## src/rtl/bch_128_pkg.sv

```systemverilog
// Shared constants, error classes and counter helper for the 144->128 BCH monitor slice.
package bch_128_pkg;

    localparam int unsigned DATA_W = 128;
    localparam int unsigned CODE_W = 144;

    typedef enum logic [1:0] {CLEAN, CORR, ANOM, FATAL} err_class_e;

    // Increment that sticks at the all-ones value of a width-bit counter (width <= 32).
    function automatic logic [31:0] sat_inc(input logic [31:0] val, input int unsigned width);
        logic [31:0] max_val;
        max_val = (width >= 32) ? 32'hFFFF_FFFF : ((32'd1 << width) - 32'd1);
        return (val >= max_val) ? max_val : val + 32'd1;
    endfunction

endpackage

```

## src/rtl/bch_128_word_fifo.sv

```systemverilog
// Synchronous word FIFO; a push into a full FIFO is only taken when a pop frees a slot.
module bch_128_word_fifo #(
    parameter int unsigned WIDTH = 129,
    parameter int unsigned DEPTH = 4,
    localparam int unsigned PTR_W = $clog2(DEPTH),
    localparam int unsigned CNT_W = $clog2(DEPTH + 1)
) (
    input  logic             clk_i,
    input  logic             rst_ni,
    input  logic             push_i,
    input  logic [WIDTH-1:0] data_i,
    input  logic             pop_i,
    output logic [WIDTH-1:0] data_o,
    output logic             full_o,
    output logic [CNT_W-1:0] count_o
);

    logic [WIDTH-1:0] mem_q [DEPTH];
    logic [PTR_W-1:0] wr_ptr_q, rd_ptr_q;
    logic [CNT_W-1:0] count_q, count_d;
    logic             push_eff, pop_eff;

    always_comb begin
        pop_eff  = pop_i & (count_q != '0);
        push_eff = push_i & ((count_q != CNT_W'(DEPTH)) | pop_eff);
        count_d  = count_q + CNT_W'(push_eff) - CNT_W'(pop_eff);
    end

    always_ff @(posedge clk_i or negedge rst_ni) begin
        if (!rst_ni) begin
            for (int unsigned i = 0; i < DEPTH; i++) begin
                mem_q[i] <= '0;
            end
            wr_ptr_q <= '0;
            rd_ptr_q <= '0;
            count_q  <= '0;
        end else begin
            if (push_eff) begin
                mem_q[wr_ptr_q] <= data_i;
                wr_ptr_q        <= wr_ptr_q + PTR_W'(1);
            end
            if (pop_eff) begin
                rd_ptr_q <= rd_ptr_q + PTR_W'(1);
            end
            count_q <= count_d;
        end
    end

    assign data_o  = mem_q[rd_ptr_q];
    assign full_o  = (count_q == CNT_W'(DEPTH));
    assign count_o = count_q;

endmodule

```

## src/rtl/bch_128_err_monitor.sv

```systemverilog
// Classifies decoded BCH words, keeps saturating event counters and a sticky irq,
// and buffers words toward the consumer.
module bch_128_err_monitor
    import bch_128_pkg::*;
#(
    parameter int unsigned DEPTH       = 4,
    parameter int unsigned CNT_W       = 16,
    parameter int unsigned CORR_THRESH = 8,
    parameter int unsigned DROP_FATAL  = 0
) (
    input  logic              clk,
    input  logic              reset_n,
    input  logic              enable,
    input  logic              i_valid,
    input  logic [0:DATA_W-1] i_data,
    input  logic              i_err_corr,
    input  logic              i_err_detec,
    input  logic              i_err_fatal,
    output logic              o_valid,
    input  logic              o_ready,
    output logic [0:DATA_W-1] o_data,
    output logic              o_fatal,
    output logic [CNT_W-1:0]  o_corr_cnt,
    output logic [CNT_W-1:0]  o_fatal_cnt,
    output logic [CNT_W-1:0]  o_anom_cnt,
    output logic [CNT_W-1:0]  o_drop_cnt,
    output logic              o_overflow,
    output logic              o_irq,
    input  logic              i_clear
);

    localparam int unsigned     FIFO_W     = DATA_W + 1;
    localparam int unsigned     FCNT_W     = $clog2(DEPTH + 1);
    localparam logic [CNT_W-1:0] CorrThresh = CNT_W'(CORR_THRESH);

    function automatic logic [CNT_W-1:0] bump(input logic [CNT_W-1:0] v);
        return CNT_W'(sat_inc(32'(v), CNT_W));
    endfunction

    err_class_e        cls;
    logic              accept, push, pop, drop, fifo_full;
    logic [FIFO_W-1:0] fifo_head;
    logic [FCNT_W-1:0] fifo_count;

    logic [CNT_W-1:0] corr_q, corr_d, fatal_q, fatal_d, anom_q, anom_d, drop_q, drop_d;
    logic [CNT_W-1:0] corr_base, fatal_base, anom_base, drop_base;
    logic             ovf_q, ovf_d, irq_q, irq_d;

    always_comb begin
        if (i_err_fatal)      cls = FATAL;
        else if (i_err_corr)  cls = CORR;
        else if (i_err_detec) cls = ANOM;
        else                  cls = CLEAN;
    end

    assign accept = i_valid & enable;
    assign push   = accept & ~((cls == FATAL) && (DROP_FATAL != 0));
    assign pop    = o_valid & o_ready;
    assign drop   = push & fifo_full & ~pop;

    bch_128_word_fifo #(
        .WIDTH (FIFO_W),
        .DEPTH (DEPTH)
    ) u_fifo (
        .clk_i   (clk),
        .rst_ni  (reset_n),
        .push_i  (push),
        .data_i  ({cls == FATAL, i_data}),
        .pop_i   (pop),
        .data_o  (fifo_head),
        .full_o  (fifo_full),
        .count_o (fifo_count)
    );

    assign o_valid = (fifo_count != '0);
    assign o_fatal = fifo_head[DATA_W];
    assign o_data  = fifo_head[DATA_W-1:0];

    // Clear is applied first so a same-cycle event lands on the zeroed value.
    always_comb begin
        corr_base  = i_clear ? '0 : corr_q;
        fatal_base = i_clear ? '0 : fatal_q;
        anom_base  = i_clear ? '0 : anom_q;
        drop_base  = i_clear ? '0 : drop_q;
        corr_d     = (accept && cls == CORR)  ? bump(corr_base)  : corr_base;
        fatal_d    = (accept && cls == FATAL) ? bump(fatal_base) : fatal_base;
        anom_d     = (accept && cls == ANOM)  ? bump(anom_base)  : anom_base;
        drop_d     = drop ? bump(drop_base) : drop_base;
        ovf_d      = (i_clear ? 1'b0 : ovf_q) | drop;
        irq_d      = (i_clear ? 1'b0 : irq_q)
                   | (accept && cls == FATAL)
                   | (accept && cls == CORR && corr_d >= CorrThresh);
    end

    always_ff @(posedge clk or negedge reset_n) begin
        if (!reset_n) begin
            corr_q  <= '0;
            fatal_q <= '0;
            anom_q  <= '0;
            drop_q  <= '0;
            ovf_q   <= 1'b0;
            irq_q   <= 1'b0;
        end else begin
            corr_q  <= corr_d;
            fatal_q <= fatal_d;
            anom_q  <= anom_d;
            drop_q  <= drop_d;
            ovf_q   <= ovf_d;
            irq_q   <= irq_d;
        end
    end

    assign o_corr_cnt  = corr_q;
    assign o_fatal_cnt = fatal_q;
    assign o_anom_cnt  = anom_q;
    assign o_drop_cnt  = drop_q;
    assign o_overflow  = ovf_q;
    assign o_irq       = irq_q;

endmodule

```

## config.mk

```make
export PLATFORM = ihp-sg13g2
export DESIGN_NAME = bch_128_err_monitor
export DESIGN_NICKNAME = d
export VERILOG_FILES = /design/src/rtl/bch_128_pkg.sv /design/src/rtl/bch_128_word_fifo.sv /design/src/rtl/bch_128_err_monitor.sv
export SDC_FILE = /design/constraint.sdc
export NUM_CORES = 1
export LEC_CHECK = 0
export BUFFER_PORTS_ARGS = -buffer_cell sg13g2_buf_2
export CAP_MARGIN = 20
export CORE_UTILIZATION = 61
export CTS_CLUSTER_DIAMETER = 60
export DETAILED_ROUTE_END_ITERATION = 8
export PLACE_DENSITY_LB_ADDON = 0.3
export SLEW_MARGIN = 20
export SYNTH_ARGS = -nofsm -noshare
export SYNTH_HDL_FRONTEND = slang
export SYNTH_SLANG_ARGS = --single-unit
export TNS_END_PERCENT = 10
```

## constraint.sdc

```tcl
create_clock -name clk -period 4 [get_ports clk]
set_input_delay 0.8 -clock clk [delete_from_list [all_inputs] [get_ports clk]]
set_output_delay 0.8 -clock clk [all_outputs]
set_load 0.005 [all_outputs]
```

==> Word-level counts from Yosys, hierarchy flattened <==
Index checks and enable logic that the tools add are counted.
{ "op_classes": {"n_addsub": 8, "n_bitwise": 13, "muxes": 23, "reduce_logical": 6, "order_cmp": 8, "eq_ne": 5} }
{ "op_table": {"columns": ["op", "n"], "rows": [
  ["$bwmux W516", 1],
  ["$mux W129", 3],
  ["$bmux W129 S2", 1],
  ["$demux W129 S2", 1],
  ["$mux W16", 12],
  ["$add A16 B1 Y16 const B", 4],
  ["$ge A16 B16 Y1 const B", 4],
  ["$ge A16 B4 Y1 const B", 1],
  ["$and A1 B1 Y1", 6],
  ["$ge A3 B3 Y1 const B", 2],
  ["$mux W2", 3],
  ["$not A2 Y3", 2],
  ["$logic_and A1 B1 Y1", 5],
  ["$add A2 B1 Y2 const B", 2],
  ["$eq A2 B2 Y1 const B", 2],
  ["$or A1 B1 Y1", 4],
  ["$add A3 B1 Y3", 1],
  ["$eq A3 B3 Y1 const B", 1],
  ["$lt A3 B1 Y1 const B", 1],
  ["$ne A3 B3 Y1 const B", 1],
  ["$reduce_bool A3 Y1", 1],
  ["$sub A3 B1 Y3", 1],
  ["$eq A2 B1 Y1 const B", 1],
  ["$mux W1", 2],
  ["$not A1 Y1", 1]
]} }
{ "word_totals": {"out_inout_bits": 196, "register_bits": 589} }

==> Logic depth before layout (Yosys ltp) <==
Gate-level depths: netlist (run 1).
{ "logic_depth": {"depth_word": 9, "depth_mapped": 11, "ltp_nobuf": 6} }

==> Modules after synthesis <==
Synthesis (run 1) repeated with hierarchy kept, for this count alone.
{ "unflattened": {"hier_cells": 1682, "area_unflattened_um2": 49184.7} }
{ "modules_own_cells": {"columns": ["mod", "area_each_um2", "seq_area_each_um2", "n_inst", "cells_each"], "rows": [
  ["bch_128_word_fifo", 42841.6, 25621.1, 1, 1306],
  ["bch_128_err_monitor", 6343.1, 3233.3, 1, 376]
]} }

==> Least setup slack after synthesis (run 1) <==
OpenSTA, ideal clock, no wires.
{ "synth_path": {"kind": "in2reg", "start": "input i_err_fatal", "end": "register fatal_q[10] (netlist: o_fatal_cnt[10])", "arrival_ps": 1800, "n_path_buf": 5, "slack_ps": 2071, "setup_time_ps": 128, "stages": 11, "path_cell_list": "buf_16 > nand3_1 > buf_4 > nor4_2 > buf_4 > and3_1 > buf_2 > and4_1 > inv_4 > buf_16 > o21ai_1"} }
{ "synth_between": {"elab_chain_len": 4} }
{ "synth_lines": {"columns": ["item", "line", "source"], "rows": [
  ["from (decl)", "bch_128_err_monitor.sv:18", "input logic i_err_fatal,"],
  ["$mux W2", "bch_128_err_monitor.sv:50", "if (i_err_fatal) cls = FATAL;"],
  ["$eq A2 B2 Y1", "bch_128_err_monitor.sv:86", "fatal_d = (accept && cls == FATAL) ? bump(fatal_base) : fatal_base;"],
  ["$logic_and A1 B1 Y1", "bch_128_err_monitor.sv:86", null],
  ["$mux W16", "bch_128_err_monitor.sv:86", null],
  ["named net fatal_d[10]", "bch_128_err_monitor.sv:45", "logic [CNT_W-1:0] corr_q, corr_d, fatal_q, fatal_d, anom_q, anom_d, drop_q, drop_d;"],
  ["to (signal assigned)", "bch_128_err_monitor.sv:105", "fatal_q <= fatal_d;"],
  ["to (decl)", "bch_128_err_monitor.sv:45", null]
]} }
The timed path passes the listed nets, and every way through them passes these cells.
A chain may end at the register's enable or synchronous reset.

==> Final worst setup path (run 1) <==
{ "layout_path": {"start": "register u_fifo.rd_ptr_q[0]", "end": "output o_data[2] in the netlist's numbering"} }
{ "layout_between": {"elab_chain_len": 4} }
{ "layout_lines": {"columns": ["item", "line", "source"], "rows": [
  ["from (decl)", "bch_128_word_fifo.sv:19", "logic [PTR_W-1:0] wr_ptr_q, rd_ptr_q;"],
  ["from (signal assigned)", "bch_128_word_fifo.sv:43", "rd_ptr_q <= rd_ptr_q + PTR_W'(1);"],
  ["$not A2 Y3 (not written as such)", "bch_128_word_fifo.sv:49", "assign data_o = mem_q[rd_ptr_q];"],
  ["$bmux W129 S2", "bch_128_word_fifo.sv:49", null],
  ["$mux W129 (not written as such) (2 in series)", "bch_128_word_fifo.sv:49", null],
  ["to (decl)", "bch_128_err_monitor.sv:21", "output logic [0:DATA_W-1] o_data,"]
]} }
No other way between the ends. The select of a mux whose other input is x is not followed.

==> results.yml, run 1 <==
floorplanning:
  start_util_pct: 61.5
  die_h_um: 317
  coreArea_um2: 78700
  die_x_um: 317
  rows: 74
  io_pins: 333
  nWellTaps: 0
  die_area_um2: 100000
routing:
  post_drt_via_cell_ratio: 7.04
  drtIter0Drc: 721
  num_vias: 15800
  dr.pass1.iters: 5
  ant_nets: 0
  wire_per_inst_um: 39.4
  drc: 0
  wl_mm: 88.7
clock_network:
  numCtsBuffers: 92
  clk_latency_ns: 0.32
  hold_buffers: 0
  clock_tree.buffer_depth: 3
  htreeDepth: 4
  cts_resized: 0
  tritoncts: "done"
  cts_setup_buffers: 0
  cts-root-buf: "buf_16"
  clk_pin_slew_ns: 0.02
  clock-sinks: 589
timing:
  worst_slew_pin_slew_ns: 0.528
  drv_fanout: 1
  holdWs_ns: 0.314
  period_share_pct: 68.0
  slew_violations: 0
  layout_setup_ws_ns: 1.28
  setup_viol: 0
  setup-tns-final_ns: 0
  hold_viol: 0
  finalCriticalPeriod_ns: 2.72
  fmax_mhz: 368
  relSlewSlack_pct: 79.0
  finalClockSkew_ns: 0.0105
  rsz0062_at_grt: "no"
synthesis:
  syn_area_um2: 48400
  avgSynthCellArea_um2: 28.4
  ys_seq_elements: 589
  synth_xor_area_share_pct: 1.26
  synthesis.nets: 1840
  synthMuxAreaShare_pct: 29.8
  yosysSeqAreaShare_pct: 59.6
  syn-instance-count: 1703
  synth_compound_area_share_pct: 1.42
  ys_types: 39
  synth-simple-area-share_pct: 3.81
  ys.flop_type: "dfrbpq_1"
  yosys_warnings: 1
  synth_comb_area_leader: "multiplexers"
job:
  cap_violations: 0
grt:
  antenna_found_initial: 0
  grt_pass1_wl_mm: 134
  grt_max_degree: 17
  overflow: 0
  grt_pass1_vias: 17800
  track_usage_pct: 11.4
worst_setup_path:
  cp.required_ns: 3.20
  cp-start-kind: "flop"
  worst_setup_path_end_kind: "primary output"
  worstPathMaxFanout: 8
  path_class: "reg -> out"
  arrival_ns: 1.92
  reg2reg_slack_ns: 1.93
finish:
  drive_above_1_share_pct: 20.7
  fin_cells: 2249
  fin_nets: 2374
  area_delta_synth_final_pct: 15.3
  num-fill-cells: 2972
  diodes: 0
power:
  p_per_area_nw_per_um2: 422
  power_leakage_nw: 1940
  pwr-share-clk_pct: 22.4
  p_sw_mw: 4.79
  combPwrFrac_pct: 24.7
  internal-power_mw: 18.8
  peakVddDrop_mv: 5.90
  seqPwrFrac_pct: 53.0
  switching_share_pct: 20.4
  total_power_mw: 23.5
place:
  gp_congestion: 0.550
  io_buffer_count: 332
  dp.cells: 2143
  dpl.hpwl_mm: 67.1
  dpl_worst_slack_ns: 1.29
outcome:
  status: "finished with violations"
  failed_checks: "max-fanout violations"
min_path:
  hp-class: "reg -> reg"
==> power groups by stage <==
stage | clock network, mW | logic, mW | registers (mW)
floorplan | 0 | 3.99 | 12.1
global placement | 0 | 5.72 | 12.4
detailed placement | 0 | 5.81 | 12.5
CTS | 5.29 | 5.87 | 12.5
global route | 5.50 | 6.21 | 12.7
finish | 5.27 | 5.81 | 12.5
==> layer usage <==
layer   wire length [um]  vias up  track usage, %
Metal5                 0        -               0
Metal4              1130        0          0.0938
Metal3             40100      153            18.5
Metal2             47500     7709            27.7
Metal1                 -     7960               -
==> layout make-up <==
class                           count  area [um2]  share of cell area, %
Clock buffer                       97        4400                   7.88
Multi-Input combinational cell    952       17600                   31.4
Sequential cell                   589       28900                   51.7
Clock inverter                      9        52.6                 0.0942
Inverter                           17        99.8                  0.179
Timing Repair Buffer              585        4880                   8.73
==> stage by stage <==
step	instance area, um2	utilization, %
4_1_cts	55800	71.0
3_3_place_gp	51400	65.3
3_5_place_dp	51400	65.3
6_report	55800	71.0
5_1_grt	55800	71.0
2_1_floorplan	48400	-
==> cells by family (layout without fill, tap and decap cells) <==
logic type	Yosys count	in the layout
flip-flops	589	589
buffers and inverters	162	708
AO/OA/AOI/OAI	70	70
AND/OR/NAND/NOR	188	188
XOR/XNOR	42	42
multiplexers	652	652
==> critical path, cell delays in order (launching register included) <==
cell and delay, ns:
dfrbpq_1 0.36, buf_2 0.24, buf_1 0.19, buf_1 0.35, mux4_1 0.36, buf_2 0.10
==> state kept, by name, summed over array words and instances (netlist names) <==
name,cells
o_overflow,1
u_fifo.wr_ptr_q,2
o_corr_cnt,16
o_fatal_cnt,16
u_fifo.mem_q,516
o_irq,1
o_drop_cnt,16
u_fifo.rd_ptr_q,2
u_fifo.count_o,3
o_anom_cnt,16
==> cell usage in the layout, fill, tap and decap left out, drive strengths merged, types with 21 or more instances in the layout <==
cell | synthesis | layout
buf | 145 | 682
dfrbpq | 589 | 589
mux2 | 523 | 523
mux4 | 129 | 129
nand2 | 36 | 36
o21ai | 34 | 34
nor2 | 28 | 28
nand3 | 27 | 27
inv | 17 | 26
a21oi | 22 | 22
xor2 | 21 | 21
xnor2 | 21 | 21
==> final timing paths <==
path | from | endpoint | depth (start not counted)
worst max-delay path | u_fifo.rd_ptr_q[0] | o_data[2] | 5
max in group asynchronous | reset_n | u_fifo.mem_q[407] | 6
worst min-delay path | u_fifo.mem_q[225] | u_fifo.mem_q[225] | 1
worst min register to register | u_fifo.mem_q[225] | u_fifo.mem_q[225] | 1
min in group asynchronous | reset_n | o_anom_cnt[13] | 1
worst max register to register | u_fifo.count_o[2] | u_fifo.mem_q[264] | 9
==> cells in the mapped netlist, types with 17 or more instances <==
library cell  number  area [um2]
buf_1             43         312
nor2_1            21         152
mux2_1           519        9420
dfrbpq_1         589       28900
buf_8             17         401
o21ai_1           34         308
mux4_1           129        4920
nand2_1           34         247
nand3_1           27         245
a21oi_1           22         200
xnor2_1           21         305
xor2_1            21         305
buf_4             44         639
buf_2             36         327
No activity file was read; power rests on OpenSTA's default activity.
==> run 2, diff against run 1 <==
CORE_UTILIZATION = 58   (was 61)
clock period = 2.8 ns   (was 4 ns; I/O delays follow)
==> run 2 against run 1 <==
The run still ends with max-fanout violations unresolved. Non-clock buffer count grew 13. Global-route usage fell by 0.60 points. Via count about the same. Largest power group unchanged.
==> results.yml, run 2 (synthesis gave the netlist of run 1 again) <==
outcome:
  status: "finished with violations"
  failed_checks: "max-fanout violations"
timing:
  worst_slew_pin_slew_ns: 0.515
  relSlewSlack_pct: 79.4
  finalCriticalPeriod_ns: 2.31
  holdWs_ns: 0.293
  period_share_pct: 82.5
  layout_setup_ws_ns: 0.491
  rsz0062_at_grt: "no"
  hold_viol: 0
  drv_fanout: 1
  setup_viol: 0
  fmax_mhz: 433
  finalClockSkew_ns: 0.00610
  slew_violations: 0
  setup-tns-final_ns: 0
finish:
  drive_above_1_share_pct: 22.4
  final_cell_mix: "dfrbpq_1, mux2_1, buf_2, buf_1, mux4_1"
  area_delta_synth_final_pct: 16.2
  largest_reg_flops: 516
  final_core_util_pct: 67.9
  num-fill-cells: 3310
  fin_cells: 2265
  final_common_cell: "dfrbpq_1"
  regMostFlops: "u_fifo.mem_q"
  diodes: 0
  fin_nets: 2390
  stdcell_area_um2: 56300
routing:
  wl_mm: 87.8
  ant_nets: 0
  num_vias: 15800
  wire_per_inst_um: 38.8
  wl_metal3_mm: 40.0
  post_drt_via_cell_ratio: 6.98
  metal4_length_um: 884
  dr.pass1.iters: 5
  drc: 0
  drtIter0Drc: 694
  wl_metal2_mm: 46.9
place:
  dpl.hpwl_mm: 66.5
  io_buffer_count: 332
  dpl_worst_slack_ns: 0.380
  gp_congestion: 0.564
  dp.cells: 2156
  dpl_cell_area_um2: 51600
worst_setup_path:
  arrival_ns: 1.75
  worst_setup_path_end_kind: "primary output"
  crit_path_top_delay_cell: "buf_1"
  crit_path_frequent_cell: "buf_2"
  cp.required_ns: 2.24
  worstPathCellList: "buf_2 > buf_1 > mux4_1 > buf_2"
  max_stage_delay_ns: 0.40
  path_class: "reg -> out"
  cp-start-kind: "flop"
  worstPathMaxFanout: 8
grt:
  grt_pass1_vias: 17800
  overflow: 0
  track_usage_pct: 10.8
  grt_pass1_wl_mm: 134
  grt_max_degree: 17
  antenna_found_initial: 0
clock_network:
  htreeDepth: 4
  numCtsBuffers: 95
  clock-sinks: 589
  clock_tree.buffer_depth: 3
  hold_buffers: 0
  clk_latency_ns: 0.32
  cts_resized: 0
  tritoncts: "done"
  cts-root-buf: "buf_16"
  clk_pin_slew_ns: 0.02
  cts_setup_buffers: 0
floorplanning:
  die_h_um: 324
  nWellTaps: 0
  start_util_pct: 58.4
  rows: 76
  coreArea_um2: 82900
  io_pins: 333
  die_area_um2: 105000
  die_x_um: 324
job:
  cap_violations: 0
power:
  p_per_area_nw_per_um2: 602
  total_power_mw: 33.9
  peakVddDrop_mv: 9.36
  power_leakage_nw: 2180
min_path:
  hp-class: "reg -> reg"
[run 2: report_power, final]
| part | switching, mW | total, mW | internal [mW] |
|---|---|---|---|
| clock | 2.53 | 7.78 | 5.25 |
| combinational | 2.98 | 8.28 | 5.30 |
| sequential | 1.31 | 17.8 | 16.5 |
[run 2: layout make-up]
| class | count | area, um2 | share of cell area (%) |
|---|---|---|---|
| clock inverters | 8 | 54.4 | 0.0968 |
| clock buffers | 101 | 4580 | 8.14 |
| flip-flops and latches | 589 | 28900 | 51.3 |
| repair buffers | 598 | 5110 | 9.08 |
| inverters | 17 | 99.8 | 0.177 |
| multi-input cells | 952 | 17600 | 31.2 |
[run 2: critical path, delay by kind of cell (launching register included)]
family	cells	cell delay (ns)
buf+inv	3	0.74
flops	1	0.31
mux	1	0.38
[run 2: layer usage]
layer | part of all wire (%) | track usage [%] | vias to the layer above
Metal1 | - | - | 7982
Metal2 | 53 | 26.1 | 7674
Metal3 | 46 | 17.7 | 156
Metal4 | 1.0 | 0.0325 | 2
Metal5 | 0.014 | 0 | -
[run 2: final timing paths]
path | slack [ns] | cells after the start | start | endpoint
min reg2reg | 0.29 | 1 | o_anom_cnt[11] | o_anom_cnt[11]
max | 0.49 | 4 | u_fifo.rd_ptr_q[0] | o_data[91]
min in group asynchronous | 0.66 | 2 | reset_n | u_fifo.mem_q[34]
max in group asynchronous | 1.40 | 5 | reset_n | u_fifo.mem_q[485]
min | 0.29 | 1 | o_anom_cnt[11] | o_anom_cnt[11]
max reg2reg | 0.96 | 9 | u_fifo.count_o[2] | u_fifo.mem_q[369]
